`src/rtl/sift_pkg.sv`:
```
// rtl/sift_pkg.sv - shared types, keypoint field helpers and octant bin codes
package sift_pkg;

    typedef enum logic [2:0] {
        IDLE,
        KEY_REQ,
        KEY_WAIT,
        PIX,
        PIX_WAIT,
        CALC,
        WRITE,
        FINISH
    } ori_state_t;

    localparam logic [2:0] BIN_0 = 3'd0;
    localparam logic [2:0] BIN_1 = 3'd1;
    localparam logic [2:0] BIN_2 = 3'd2;
    localparam logic [2:0] BIN_3 = 3'd3;
    localparam logic [2:0] BIN_4 = 3'd4;
    localparam logic [2:0] BIN_5 = 3'd5;
    localparam logic [2:0] BIN_6 = 3'd6;
    localparam logic [2:0] BIN_7 = 3'd7;

    // Keypoint word is {layer, x[cw-1:0], y[cw-1:0]}; cw is the coordinate width.
    function automatic logic [15:0] key_x(input logic [31:0] key, input int cw);
        logic [31:0] mask;
        mask = (32'd1 << cw) - 32'd1;
        return 16'((key >> cw) & mask);
    endfunction

    function automatic logic [15:0] key_y(input logic [31:0] key, input int cw);
        logic [31:0] mask;
        mask = (32'd1 << cw) - 32'd1;
        return 16'(key & mask);
    endfunction

    function automatic logic key_layer(input logic [31:0] key, input int cw);
        logic [31:0] sh;
        sh = key >> (2 * cw);
        return sh[0];
    endfunction

endpackage

```
`src/rtl/gradient_octant.sv`:
```
// rtl/gradient_octant.sv - central-difference gradient to octant bin and L1 magnitude
module gradient_octant
    import sift_pkg::*;
#(
    parameter int IMG_BIT_DEPTH = 8
) (
    input  logic [IMG_BIT_DEPTH-1:0] l,
    input  logic [IMG_BIT_DEPTH-1:0] r,
    input  logic [IMG_BIT_DEPTH-1:0] u,
    input  logic [IMG_BIT_DEPTH-1:0] d,
    output logic [2:0]               bin,
    output logic [IMG_BIT_DEPTH:0]   mag
);
    localparam int W = IMG_BIT_DEPTH;

    logic signed [W:0] dx;
    logic signed [W:0] dy;
    logic [W:0]        ndx;
    logic [W:0]        ndy;
    logic [W:0]        adx;
    logic [W:0]        ady;
    logic              sx;
    logic              sy;
    logic              st;

    assign dx  = $signed({1'b0, r}) - $signed({1'b0, l});
    assign dy  = $signed({1'b0, d}) - $signed({1'b0, u});
    assign ndx = -dx;
    assign ndy = -dy;
    assign sx  = dx[W];
    assign sy  = dy[W];
    assign adx = sx ? ndx : dx;
    assign ady = sy ? ndy : dy;
    assign st  = ady > adx;
    // Each magnitude is at most 2^W-1, so the sum fits in W+1 bits.
    assign mag = adx + ady;

    always_comb begin
        bin = BIN_0;
        case ({sy, sx, st})
            3'b000:  bin = BIN_0;
            3'b001:  bin = BIN_1;
            3'b011:  bin = BIN_2;
            3'b010:  bin = BIN_3;
            3'b110:  bin = BIN_4;
            3'b111:  bin = BIN_5;
            3'b101:  bin = BIN_6;
            3'b100:  bin = BIN_7;
            default: bin = BIN_0;
        endcase
    end

endmodule

```
`src/rtl/keypoint_orientation.sv`:
```
// rtl/keypoint_orientation.sv - per-keypoint gradient octant and magnitude writer
module keypoint_orientation
    import sift_pkg::*;
#(
    parameter int  DIMENSION     = 64,
    parameter int  IMG_BIT_DEPTH = 8,
    localparam int AW            = $clog2(DIMENSION * DIMENSION),
    localparam int CW            = $clog2(DIMENSION),
    localparam int KW            = 2 * CW + 1,
    localparam int OW            = KW + 3 + IMG_BIT_DEPTH + 1
) (
    input  logic                     clk,
    input  logic                     rst_in,
    input  logic                     start,
    input  logic [AW-1:0]            key_count,
    output logic [AW-1:0]            key_read_addr,
    input  logic [KW-1:0]            key_data,
    output logic [AW-1:0]            img_read_addr,
    input  logic [IMG_BIT_DEPTH-1:0] img_data,
    output logic [AW-1:0]            ori_write_addr,
    output logic                     ori_wea,
    output logic [OW-1:0]            ori_out,
    output logic                     busy,
    output logic                     done
);
    localparam logic [CW-1:0] CMAX = CW'(DIMENSION - 1);

    ori_state_t               state;
    logic [3:0]               step;
    logic [AW-1:0]            index;
    logic [AW-1:0]            count;
    logic [KW-1:0]            key_reg;
    logic [IMG_BIT_DEPTH-1:0] pl, pr, pu, pd;

    logic [KW-1:0]            src_key;
    logic [CW-1:0]            kx, ky, xm, xp, ym, yp;
    logic [AW-1:0]            addr_l, addr_r, addr_u, addr_d;
    logic [2:0]               g_bin;
    logic [IMG_BIT_DEPTH:0]   g_mag;

    // The left-neighbour address goes out on the same edge that captures the keypoint.
    assign src_key = (state == KEY_WAIT) ? key_data : key_reg;
    assign kx      = CW'(key_x(32'(src_key), CW));
    assign ky      = CW'(key_y(32'(src_key), CW));
    assign xm      = (kx == '0)   ? kx : kx - CW'(1);
    assign xp      = (kx == CMAX) ? kx : kx + CW'(1);
    assign ym      = (ky == '0)   ? ky : ky - CW'(1);
    assign yp      = (ky == CMAX) ? ky : ky + CW'(1);
    assign addr_l  = {ky, xm};
    assign addr_r  = {ky, xp};
    assign addr_u  = {ym, kx};
    assign addr_d  = {yp, kx};

    gradient_octant #(
        .IMG_BIT_DEPTH(IMG_BIT_DEPTH)
    ) u_grad (
        .l  (pl),
        .r  (pr),
        .u  (pu),
        .d  (pd),
        .bin(g_bin),
        .mag(g_mag)
    );

    always_ff @(posedge clk or negedge rst_in) begin
        if (!rst_in) begin
            state          <= IDLE;
            step           <= '0;
            index          <= '0;
            count          <= '0;
            key_reg        <= '0;
            pl             <= '0;
            pr             <= '0;
            pu             <= '0;
            pd             <= '0;
            key_read_addr  <= '0;
            img_read_addr  <= '0;
            ori_write_addr <= '0;
            ori_wea        <= 1'b0;
            ori_out        <= '0;
            busy           <= 1'b0;
            done           <= 1'b0;
        end else begin
            ori_wea <= 1'b0;
            done    <= 1'b0;
            case (state)
                IDLE: begin
                    if (start) begin
                        count          <= key_count;
                        index          <= '0;
                        ori_write_addr <= '0;
                        step           <= '0;
                        busy           <= 1'b1;
                        if (key_count == '0) begin
                            state <= FINISH;
                            done  <= 1'b1;
                        end else begin
                            state         <= KEY_REQ;
                            key_read_addr <= '0;
                        end
                    end
                end
                KEY_REQ: begin
                    step  <= step + 4'd1;
                    state <= KEY_WAIT;
                end
                KEY_WAIT: begin
                    step <= step + 4'd1;
                    if (step == 4'd2) begin
                        key_reg       <= key_data;
                        img_read_addr <= addr_l;
                        state         <= PIX;
                    end
                end
                PIX: begin
                    step <= step + 4'd1;
                    case (step)
                        4'd3: img_read_addr <= addr_r;
                        4'd4: img_read_addr <= addr_u;
                        4'd5: begin
                            img_read_addr <= addr_d;
                            pl            <= img_data;
                        end
                        default: begin
                            pr    <= img_data;
                            state <= PIX_WAIT;
                        end
                    endcase
                end
                PIX_WAIT: begin
                    step <= step + 4'd1;
                    if (step == 4'd7) begin
                        pu <= img_data;
                    end else begin
                        pd    <= img_data;
                        state <= CALC;
                    end
                end
                CALC: begin
                    ori_out <= {key_reg, g_bin, g_mag};
                    ori_wea <= 1'b1;
                    state   <= WRITE;
                end
                WRITE: begin
                    ori_write_addr <= ori_write_addr + AW'(1);
                    index          <= index + AW'(1);
                    if (index + AW'(1) == count) begin
                        state <= FINISH;
                        done  <= 1'b1;
                    end else begin
                        state         <= KEY_REQ;
                        key_read_addr <= index + AW'(1);
                        step          <= '0;
                    end
                end
                FINISH: begin
                    busy  <= 1'b0;
                    state <= IDLE;
                end
                default: state <= IDLE;
            endcase
        end
    end

endmodule

```
`config.mk`:
```
export PLATFORM = ihp-sg13g2
export DESIGN_NAME = keypoint_orientation
export DESIGN_NICKNAME = d
export VERILOG_FILES = /design/src/rtl/sift_pkg.sv /design/src/rtl/gradient_octant.sv /design/src/rtl/keypoint_orientation.sv
export SDC_FILE = /design/constraint.sdc
export NUM_CORES = 1
export LEC_CHECK = 0
export BUFFER_PORTS_ARGS = -buffer_cell sg13g2_buf_2
export CAP_MARGIN = 10
export CORE_UTILIZATION = 35
export CTS_BUF_LIST = sg13g2_buf_4 sg13g2_buf_8 sg13g2_buf_16
export DETAILED_ROUTE_END_ITERATION = 8
export PLACE_DENSITY_LB_ADDON = 0.1
export SLEW_MARGIN = 20
export SYNTH_ARGS = -nofsm -noshare
export SYNTH_HDL_FRONTEND = slang
export SYNTH_SLANG_ARGS = --single-unit
```
`constraint.sdc`:
```
create_clock -name clk -period 8 [get_ports clk]
set_clock_uncertainty 0.15 [all_clocks]
set_input_delay 1.2 -clock clk [delete_from_list [all_inputs] [get_ports clk]]
set_output_delay 1.2 -clock clk [all_outputs]
set_load 0.01 [all_outputs]
```
==> results of run 1 <==
==> worst max path at each step <==
stage	startpoint	end
after global placement	pl[0]$_DFFE_PN0P_	ori_out[8]$_DFFE_PN0P_
after floorplan	pr[0]$_DFFE_PN0P_	ori_out[8]$_DFFE_PN0P_
after CTS	pl[0]$_DFFE_PN0P_	ori_out[8]$_DFFE_PN0P_
after global routing	pl[0]$_DFFE_PN0P_	ori_out[8]$_DFFE_PN0P_
after detailed placement	pl[0]$_DFFE_PN0P_	ori_out[8]$_DFFE_PN0P_
final	pl[0]$_DFFE_PN0P_	ori_out[8]$_DFFE_PN0P_
==> logic make-up (layout without fill, tap and decap cells) <==
kind of cell | Yosys count | after routing | synth area share
AO/OA/AOI/OAI | 239 | 239 | 0.149
XOR/XNOR | 67 | 67 | 0.0601
buffers and inverters | 117 | 255 | 0.0648
flip-flops | 140 | 140 | 0.424
multiplexers | 86 | 86 | 0.0979
AND/OR/NAND/NOR | 381 | 381 | 0.205
==> cell usage after synthesis, drive strengths merged (5+ instances only) <==
library cell and number:
nand2 100, nor2b 33, a21oi 67, inv 34, a221oi 20, nor2 86
a22oi 17, nand3b 5, and2 27, nand2b 27, dfrbpq 140, nand3 27
nand4 5, mux2 85, nor4 14, nor3 28, and3 9, xnor2 44
a21o 28, buf 83, or2 10, o21ai 107, xor2 23
==> critical path, delay by kind of cell, from the launching register on <==
family	cells	cell delay [ns]
buf+inv	1	0.18
compound gates	10	2.08
mux	1	0.27
flops	1	0.18
simple gates	1	0.13
xor+xnor	1	0.19
==> power groups by stage <==
stage,clock [mW],sequential [mW],combinational (mW)
final,0.865,1.39,1.82
after global routing,0.913,1.42,2.05
after CTS,0.877,1.39,1.84
after detailed placement,0,1.40,1.83
after global placement,0,1.40,1.83
after floorplan,0,1.36,1.55
==> cell type report <==
class,count,area (µm²),share of cell area
Clock inverter,12,65.3,0.00358
Timing Repair Buffer,160,1340,0.0735
Inverter,34,189,0.0103
Sequential cell,140,6860,0.376
Multi-Input combinational cell,773,8280,0.454
Clock buffer,49,1500,0.0825
==> per-layer routing <==
metal | GRT usage | vias up | part of all wire
Metal5 | 0 | - | 0
Metal4 | 0 | 0 | 0.015
Metal3 | 0.117 | 93 | 0.46
Metal2 | 0.169 | 3369 | 0.53
Metal1 | - | 3917 | -
==> placed cells by master (no fill, tap or decap), drive strengths merged, types with 23 or more instances in the layout <==
| master | Yosys | layout |
|---|---|---|
| a21o | 28 | 28 |
| and2 | 27 | 27 |
| a21oi | 67 | 67 |
| mux2 | 85 | 85 |
| nor3 | 28 | 28 |
| xnor2 | 44 | 44 |
| xor2 | 23 | 23 |
| nand3 | 27 | 27 |
| inv | 34 | 46 |
| dfrbpq | 140 | 140 |
| o21ai | 107 | 107 |
| nand2 | 100 | 100 |
| nor2 | 86 | 86 |
| buf | 83 | 209 |
| nor2b | 33 | 33 |
| nand2b | 27 | 27 |
==> run metrics, run 1 <==
count of hold-fix buffers inserted at cts=0; maximum fanout along the worst path=8; 1st-pass router iterations=5; antenna diode count=0; number of antenna violations at the first check in global routing=0; count of nets after finishing=1194; Combinational Power Share=0.447; number of buffers created by CTS=49; Final Hold Fails=0; max reg flops=25; achievable clock frequency=0.304 GHz; slowest library cell on the worst path=a221oi_1; vertical die dimension=250 µm; instance count along the most critical hold path=2; final design instance area without fill=18200 µm²; reg2reg path depth=14; max-fanout violation count=1; number of H-tree levels=5; Placeable Area=45400 µm²; shortest period the worst path allows=3.29 ns; internal power=2.67 mW; Synth warnings=2; Pins Over Slew Limit=0; area of the die=62500 µm²; routed length per instance=28.0 µm; end of the worst register-to-register path=ori_out[8]$_DFFE_PN0P_; Largest stage delay, worst path=0.58 ns; Fillers=2846; via count of the first global-routing pass=7796; RSZ-0062 raised after global routing=no; CTS tree=built; main area contributors after synthesis=dfrbpq_1 42%, mux2_1 9.3%, o21ai_1 6.0%; Yosys top cell area share=0.424; worst relative slew slack=0.601; clock tree buffer depth=3; total number of placement rows=56; r2r startpoint=pl[0]$_DFFE_PN0P_; Worst IR Drop VDD=4410 µV; worst setup path category=reg2reg; total vias in the final route=7379; post-cts repair resize count=0; combined area of all synthesized cells=16200 µm²; worst min-delay path class=reg2reg; detailed-routing wirelength on Metal2=17200 µm; Die Span X=250 µm; most frequently used flop master after synthesis=dfrbpq_1; final standard cell count with taps included and fillers excluded=1168; PortBufs=99; effective utilization at floorplan=0.356; CP Capture Type=flip-flop; Synthesized Nets=1066; Post-CTS Repair Setup Buffers=0; clock latency at the later pin of the worst-skew pair=0.37 ns; maximum number of pins on one net before global-route repair=17; Post-Synthesis Cells=1030; detailed placement HPWL=25300 µm; result of the run=complete, but fails checks; overflow left after global routing=0; Hold Slack=0.129 ns; slack of the worst reg-to-reg path=4.71 ns; slew at the pin closest to its max-slew limit=1.00 ns; Net Switching=1.41 mW; DRT antenna net count=0; PD cells=224 nW/µm²; count of unique library cells instantiated by Yosys=39; cells along the critical path=buf_1, nand2b_2, a221oi_1, a21o_2, a221oi_1, a221oi_1, mux2_1, o21ai_1, xnor2_1, a221oi_1, o21ai_1, a221oi_1, a21oi_1, a21o_1; number of flip-flops and latches in the synthesized netlist=140; share of total power consumed by net switching=0.345; average via count per standard cell=6.32; placed cell count=1107; Worst Min Path Start=ori_out[1]$_DFFE_PN0P_; DRC violations left=0; launching element type of the critical path=flip-flop; final core area utilization=0.402; post-synthesis area per instance=15.7 µm²; relative contribution of the clock network to total power=0.212; placer congestion estimate=0.511; Layout area overhead=12.7%; most used cell, CP=a221oi_1; DRT Wirelength=32700 µm; max-capacitance violation count=0; total global-route track usage=0.0703; leakage power figure=1800 nW; master cell of the clock root buffer=buf_8; DR WL Metal3=15000 µm; clk slew on worst S/H paths=0.02 ns; clk sinks=140; num ports=100; violated checks=max-fanout violations; final total negative setup slack=0 ns; Reg power frac=0.341; cell taking the most area after synthesis=dfrbpq_1; tapcells inserted=0; pre-CTS WS=4.66 ns; iteration-0 DRC count of the detailed router=417; Seq/Total Area, Yosys=0.424; final number of setup-violating endpoints=0; Final Cycle Share=0.411; Worst Setup Slack, final=4.71 ns; Tot Pwr=4.08 mW; total length of routed Metal4 wires=481 µm; data arrival time of the critical path=3.39 ns; Placed Instance Area=16700 µm²; worst min-delay path endpoint=ori_out[1]$_DFFE_PN0P_; proportion of layout cells with a drive suffix above 1=0.140; WP data required=8.10 ns; wire length of the first global-routing pass=51600 µm
Power figures use the tool's default switching activity.
==> inputs of run 2 (changes only) <==
Settings changed: ABC_AREA from default to 1.
Clock period 8 ns to 3.1 ns, I/O delays scaled along.
==> run 2 against run 1 <==
Against the previous run:
- the flow still finishes with violations (max-fanout violations)
- non-clock buffer count is 4 lower
- clock-buffer cell count stayed put
- fmax is 27% higher
- die area is 12% lower
- largest cell class is now flip-flops and latches
- core utilization is 2.2 points higher
- sequential share of layout area is 3.8 points higher
- critical path depth is 12 higher
==> run metrics, run 2 <==
result of the run=complete, but fails checks; violated checks=max-fanout violations; Seq/Total Area, Yosys=0.491; top cell family by delay on the critical path=simple AND/OR/NAND/NOR gates; uppermost layer routed=Metal5; most common library cell in the layout ignoring fill and taps=nand2_1; wire length of the first global-routing pass=42000 µm; num ports=100; post-synthesis area per instance=15.0 µm²; clock latency at the later pin of the worst-skew pair=0.37 ns; main area contributors after synthesis=dfrbpq_1 49%, nand2_1 7.9%, o21ai_1 7.2%; worst setup path category=reg2reg; count of unique library cells instantiated by Yosys=30; post-cts repair resize count=0; data arrival time of the critical path=2.68 ns; total vias in the final route=6282; detailed placement HPWL=20800 µm; CP Capture Type=flip-flop; total number of placement rows=52; max-capacitance violation count=0; final number of setup-violating endpoints=0; DRC violations left=0; DRT Wirelength=26400 µm; number of flip-flops and latches in the synthesized netlist=140; Yosys top cell area share=0.491; most used cell, CP=nor2_2; buffer and inverter count on the worst path=10; clock tree buffer depth=3; clk slew on worst S/H paths=0.03 ns; Largest stage delay, worst path=0.23 ns; Synth warnings=2; slowest library cell on the worst path=dfrbpq_1; routed length per instance=23.6 µm; placer congestion estimate=0.510; Worst Setup Slack, final=0.510 ns; max reg flops=25; DR WL Metal3=12200 µm; most frequently used flop master after synthesis=dfrbpq_1; detailed-routing wirelength on Metal2=14000 µm; PortBufs=99; overflow left after global routing=0; shortest period the worst path allows=2.59 ns; launching element type of the critical path=flip-flop; top-count cell post-synth=nand2_1; Die Span X=235 µm; achievable clock frequency=0.386 GHz; DRT antenna net count=0; Post-Synthesis Cells=932; total length of routed Metal4 wires=226 µm; vertical die dimension=235 µm; CTS tree=built; area of the die=55100 µm²; via count of the first global-routing pass=6726; final core area utilization=0.423; slew at the pin closest to its max-slew limit=0.486 ns; Final Hold Fails=0; Layout area overhead=18.6%; total global-route track usage=0.0648; number of H-tree levels=5; pre-CTS WS=0.506 ns; antenna diode count=0; top cells by instance count after synthesis=152 x nand2_1, 140 x dfrbpq_1, 118 x inv_1; number of antenna violations at the first check in global routing=0; proportion of layout cells with a drive suffix above 1=0.186; combined area of all synthesized cells=14000 µm²; average via count per standard cell=5.62; max-fanout violation count=1; Synthesized Nets=968; RSZ-0062 raised after global routing=no; leading cell types in the layout, fill and taps excluded=152 x nand2_1, 140 x dfrbpq_1, 130 x inv_1; maximum fanout along the worst path=6; master cell of the clock root buffer=buf_8; maximum number of pins on one net before global-route repair=17; count of nets after finishing=1143; Placeable Area=39200 µm²; WP data required=3.19 ns; number of buffers created by CTS=49; worst relative slew slack=0.806; Final Cycle Share=0.835; worst min-delay path class=in2reg; effective utilization at floorplan=0.357; count of hold-fix buffers inserted at cts=0; Fillers=2451; clk sinks=140; 1st-pass router iterations=4; cell taking the most area after synthesis=dfrbpq_1; Post-CTS Repair Setup Buffers=0; iteration-0 DRC count of the detailed router=186; Pins Over Slew Limit=0; tapcells inserted=0; final total negative setup slack=0 ns
-- run 2: logic make-up (layout without fill, tap and decap cells) --
| logic type | after synthesis | count (layout) | share of synthesized area |
|---|---|---|---|
| flip-flops | 140 | 140 | 0.491 |
| buffers and inverters | 155 | 340 | 0.0700 |
| multiplexers | 25 | 25 | 0.0325 |
| AO/OA/AOI/OAI | 173 | 173 | 0.117 |
| XOR/XNOR | 67 | 67 | 0.0696 |
| AND/OR/NAND/NOR | 372 | 372 | 0.220 |
-- run 2: worst reg2reg max path, delay by kind of cell (launching register included) --
family	cells	stage delay, ns
buffers and inverters	10	0.70
DFF	1	0.23
AOI/OAI and AO/OA	2	0.17
xor gates and xnor gates	1	0.13
and+or+nand+nor	13	1.09
-- run 2: per-layer routing --
metal	vias to the layer above	GRT usage
Metal5	-	0
Metal4	2	0
Metal3	38	0.110
Metal2	2787	0.153
Metal1	3455	-
-- run 2: final timing paths --
check	from	to	slack, ns	cells after the start
max	index[0]$_DFFE_PN0P_	key_read_addr[3]$_DFFE_PN0P_	0.51	26
min	img_data[3]	pl[3]$_DFFE_PN0P_	0.12	3
max reg2reg	index[0]$_DFFE_PN0P_	key_read_addr[3]$_DFFE_PN0P_	0.51	26
min reg2reg	ori_write_addr[11]$_DFFE_PN0P_	ori_write_addr[11]$_DFFE_PN0P_	0.13	1
max in group asynchronous	rst_in	ori_out[5]$_DFFE_PN0P_	1.77	4
min in group asynchronous	rst_in	ori_write_addr[8]$_DFFE_PN0P_	0.22	1
-- run 2: per-stage QoR --
stage               cell area, µm²  hold slack, ns  std cells
floorplan                    14000           0.118        932
global placement             15000           0.129       1056
detailed placement           15000           0.132       1056
CTS                          16600          0.0881       1117
global route                 16600          0.0898       1117
finish                       16600           0.118       1117
-- run 2: cell type report --
type,instances,area [µm²],area share
clock inverters,12,65.3,0.00394
clock buffers,49,1500,0.0908
inverters,123,689,0.0416
flip-flops and latches,140,6860,0.414
repair buffers,156,1320,0.0794
multi-input cells,637,6130,0.370
Power of run 2 is left out: the tool's default activity adds up to more than one toggle a clock period on the data nets, which glitch-free logic cannot reach.
==> inputs of run 3 (changes only) <==
Settings changed: ABC_AREA 1 to 0.
Clock period 3.1 ns to 2.6 ns, I/O delays scaled along.
==> run 3 against run 2 <==
Against the previous run:
- the flow still finishes with violations (max-fanout violations)
- flip-flop and latch count did not move
- cell area rose by 15%
- worst hold slack got worse by 0.055 ns
- cell count rose by 12%
- fmax rose by 2.5%
- non-clock buffer count rose by 91
- global-route usage rose by 0.61 points
==> run metrics, run 3 (same netlist as run 1, synthesis figures left out) <==
PortBufs=99; PD cells=695 nW/µm²; Tot Pwr=13.2 mW; CP Capture Type=flip-flop; total vias in the final route=7807; maximum fanout along the worst path=6; WP data required=2.70 ns; number of antenna violations at the first check in global routing=0; worst min-delay path class=in2reg; clk slew on worst S/H paths=0.03 ns; most common library cell in the layout ignoring fill and taps=dfrbpq_1; final number of setup-violating endpoints=0; total number of placement rows=56; Worst IR Drop VDD=20000 µV; max-capacitance violation count=0; wire length of the first global-routing pass=52100 µm; max reg flops=25; placed cell count=1164; Combinational Power Share=0.478; maximum number of pins on one net before global-route repair=17; Final Cycle Share=0.972; internal power=8.66 mW; relative contribution of the clock network to total power=0.200; overflow left after global routing=0; routed length per instance=26.8 µm; num ports=100; Placeable Area=45400 µm²; clock latency at the later pin of the worst-skew pair=0.37 ns; RSZ-0062 raised after global routing=yes; tapcells inserted=0; leakage power figure=1750 nW; Net Switching=4.58 mW; iteration-0 DRC count of the detailed router=307; worst relative slew slack=0.743; worst setup path category=reg2reg; antenna diode count=0; Reg power frac=0.322; master cell of the clock root buffer=buf_8; achievable clock frequency=0.396 GHz; via count of the first global-routing pass=8106; CTS tree=built; average via count per standard cell=6.22; clock tree buffer depth=3; Worst Setup Slack, final=0.0740 ns; count of nets after finishing=1281; Layout area overhead=17.7%; DRT antenna net count=0; detailed placement HPWL=25900 µm; data arrival time of the critical path=2.63 ns; Die Span X=250 µm; 1st-pass router iterations=4; vertical die dimension=250 µm; area of the die=62500 µm²; Placed Instance Area=17100 µm²; violated checks=max-fanout violations; share of total power consumed by net switching=0.346; launching element type of the critical path=flip-flop; number of H-tree levels=5; leading cell types in the layout, fill and taps excluded=134 x dfrbpq_1, 123 x buf_1, 121 x buf_2; effective utilization at floorplan=0.356; max-fanout violation count=1; proportion of layout cells with a drive suffix above 1=0.170; slew at the pin closest to its max-slew limit=0.644 ns; shortest period the worst path allows=2.53 ns; total global-route track usage=0.0709; result of the run=complete, but fails checks; placer congestion estimate=0.512; DRT Wirelength=33600 µm; pre-CTS WS=-0.0000391 ns; Pins Over Slew Limit=0; DRC violations left=0; Final Hold Fails=0; number of buffers created by CTS=49; final design instance area without fill=19000 µm²; clk sinks=140; final standard cell count with taps included and fillers excluded=1256
-- run 3: cell types whose count changed in the layout (fill, tap and decap cells not counted), moves of 11 or more --
cell,before,now
a21o_1,3,27
a21oi_1,44,62
a221oi_1,4,20
and2_1,2,27
buf_1,55,123
buf_2,101,121
inv_1,130,43
mux2_1,25,83
nand2_1,152,100
nand2_2,37,0
nor2b_1,18,29
nor3_1,12,24
-- run 3: power by group through the flow --
stage / combinational [mW] / sequential (mW) / clock [mW]
floorplan: 4.76 / 4.18 / 0
global placement: 6.00 / 4.28 / 0
detailed placement: 5.98 / 4.28 / 0
CTS: 6.01 / 4.26 / 2.70
global route: 7.01 / 4.34 / 2.80
finish: 6.33 / 4.26 / 2.65
-- run 3: final cells by class --
| class | count | area (µm²) |
|---|---|---|
| clock buffers | 49 | 1500 |
| multi-input cells | 773 | 8380 |
| clock inverters | 13 | 70.8 |
| flip-flops and latches | 140 | 6870 |
| inverters | 34 | 192 |
| fillers | 2868 | 26400 |
| repair buffers | 247 | 2030 |
-- run 3: worst paths after layout --
kind | start | to | slack [ns] | depth (start not counted)
min in group asynchronous | rst_in | ori_out[15]$_DFFE_PN0P_ | 0.12 | 1
max in group asynchronous | rst_in | pl[2]$_DFFE_PN0P_ | 1.43 | 4
max | pu[0]$_DFFE_PN0P_ | ori_out[8]$_DFFE_PN0P_ | 0.07 | 14
min | key_data[12] | key_reg[12]$_DFFE_PN0P_ | 0.06 | 2
min reg2reg | ori_out[2]$_DFFE_PN0P_ | ori_out[2]$_DFFE_PN0P_ | 0.13 | 2
max reg2reg | pu[0]$_DFFE_PN0P_ | ori_out[8]$_DFFE_PN0P_ | 0.07 | 14
-- run 3: repair_timing --
item / in CTS / in global routing
hold buffers: 0 / 0
pin swaps: 0 / 35
setup endpoints to repair: 2 / 16
gates resized for setup: 1 / 31
setup buffers: 0 / 31
-- run 3: worst max-delay path, stage by stage (launching register included) --
cell and delay (ns):
dfrbpq_1 0.22, nor2b_2 0.15, a21o_1 0.14, a22oi_1 0.15
and4_1 0.15, nor4_2 0.13, buf_2 0.13, a21oi_1 0.09
nor4_2 0.19, a22oi_1 0.13, a221oi_1 0.19, o21ai_1 0.13
a221oi_1 0.22, a21oi_1 0.11, a21o_1 0.12
-- run 3: metrics by stage --
step	utilization	setup TNS (ns)	hold slack, ns
2_1_floorplan	-	0	0.137
3_3_place_gp	0.377	0	0.122
3_5_place_dp	0.377	-0.0000391	0.127
4_1_cts	0.411	0	0.0176
5_1_grt	0.419	-0.205	0.0254
6_report	0.419	0	0.0631
-- run 3: layer usage --
| metal | global-route usage | routed length [µm] | vias to the layer above |
|---|---|---|---|
| Metal2 | 0.170 | 17800 | 3578 |
| Metal3 | 0.118 | 15200 | 116 |
| Metal5 | 0 | 0 | - |
| Metal4 | 0 | 670 | 0 |
| Metal1 | - | - | 4113 |
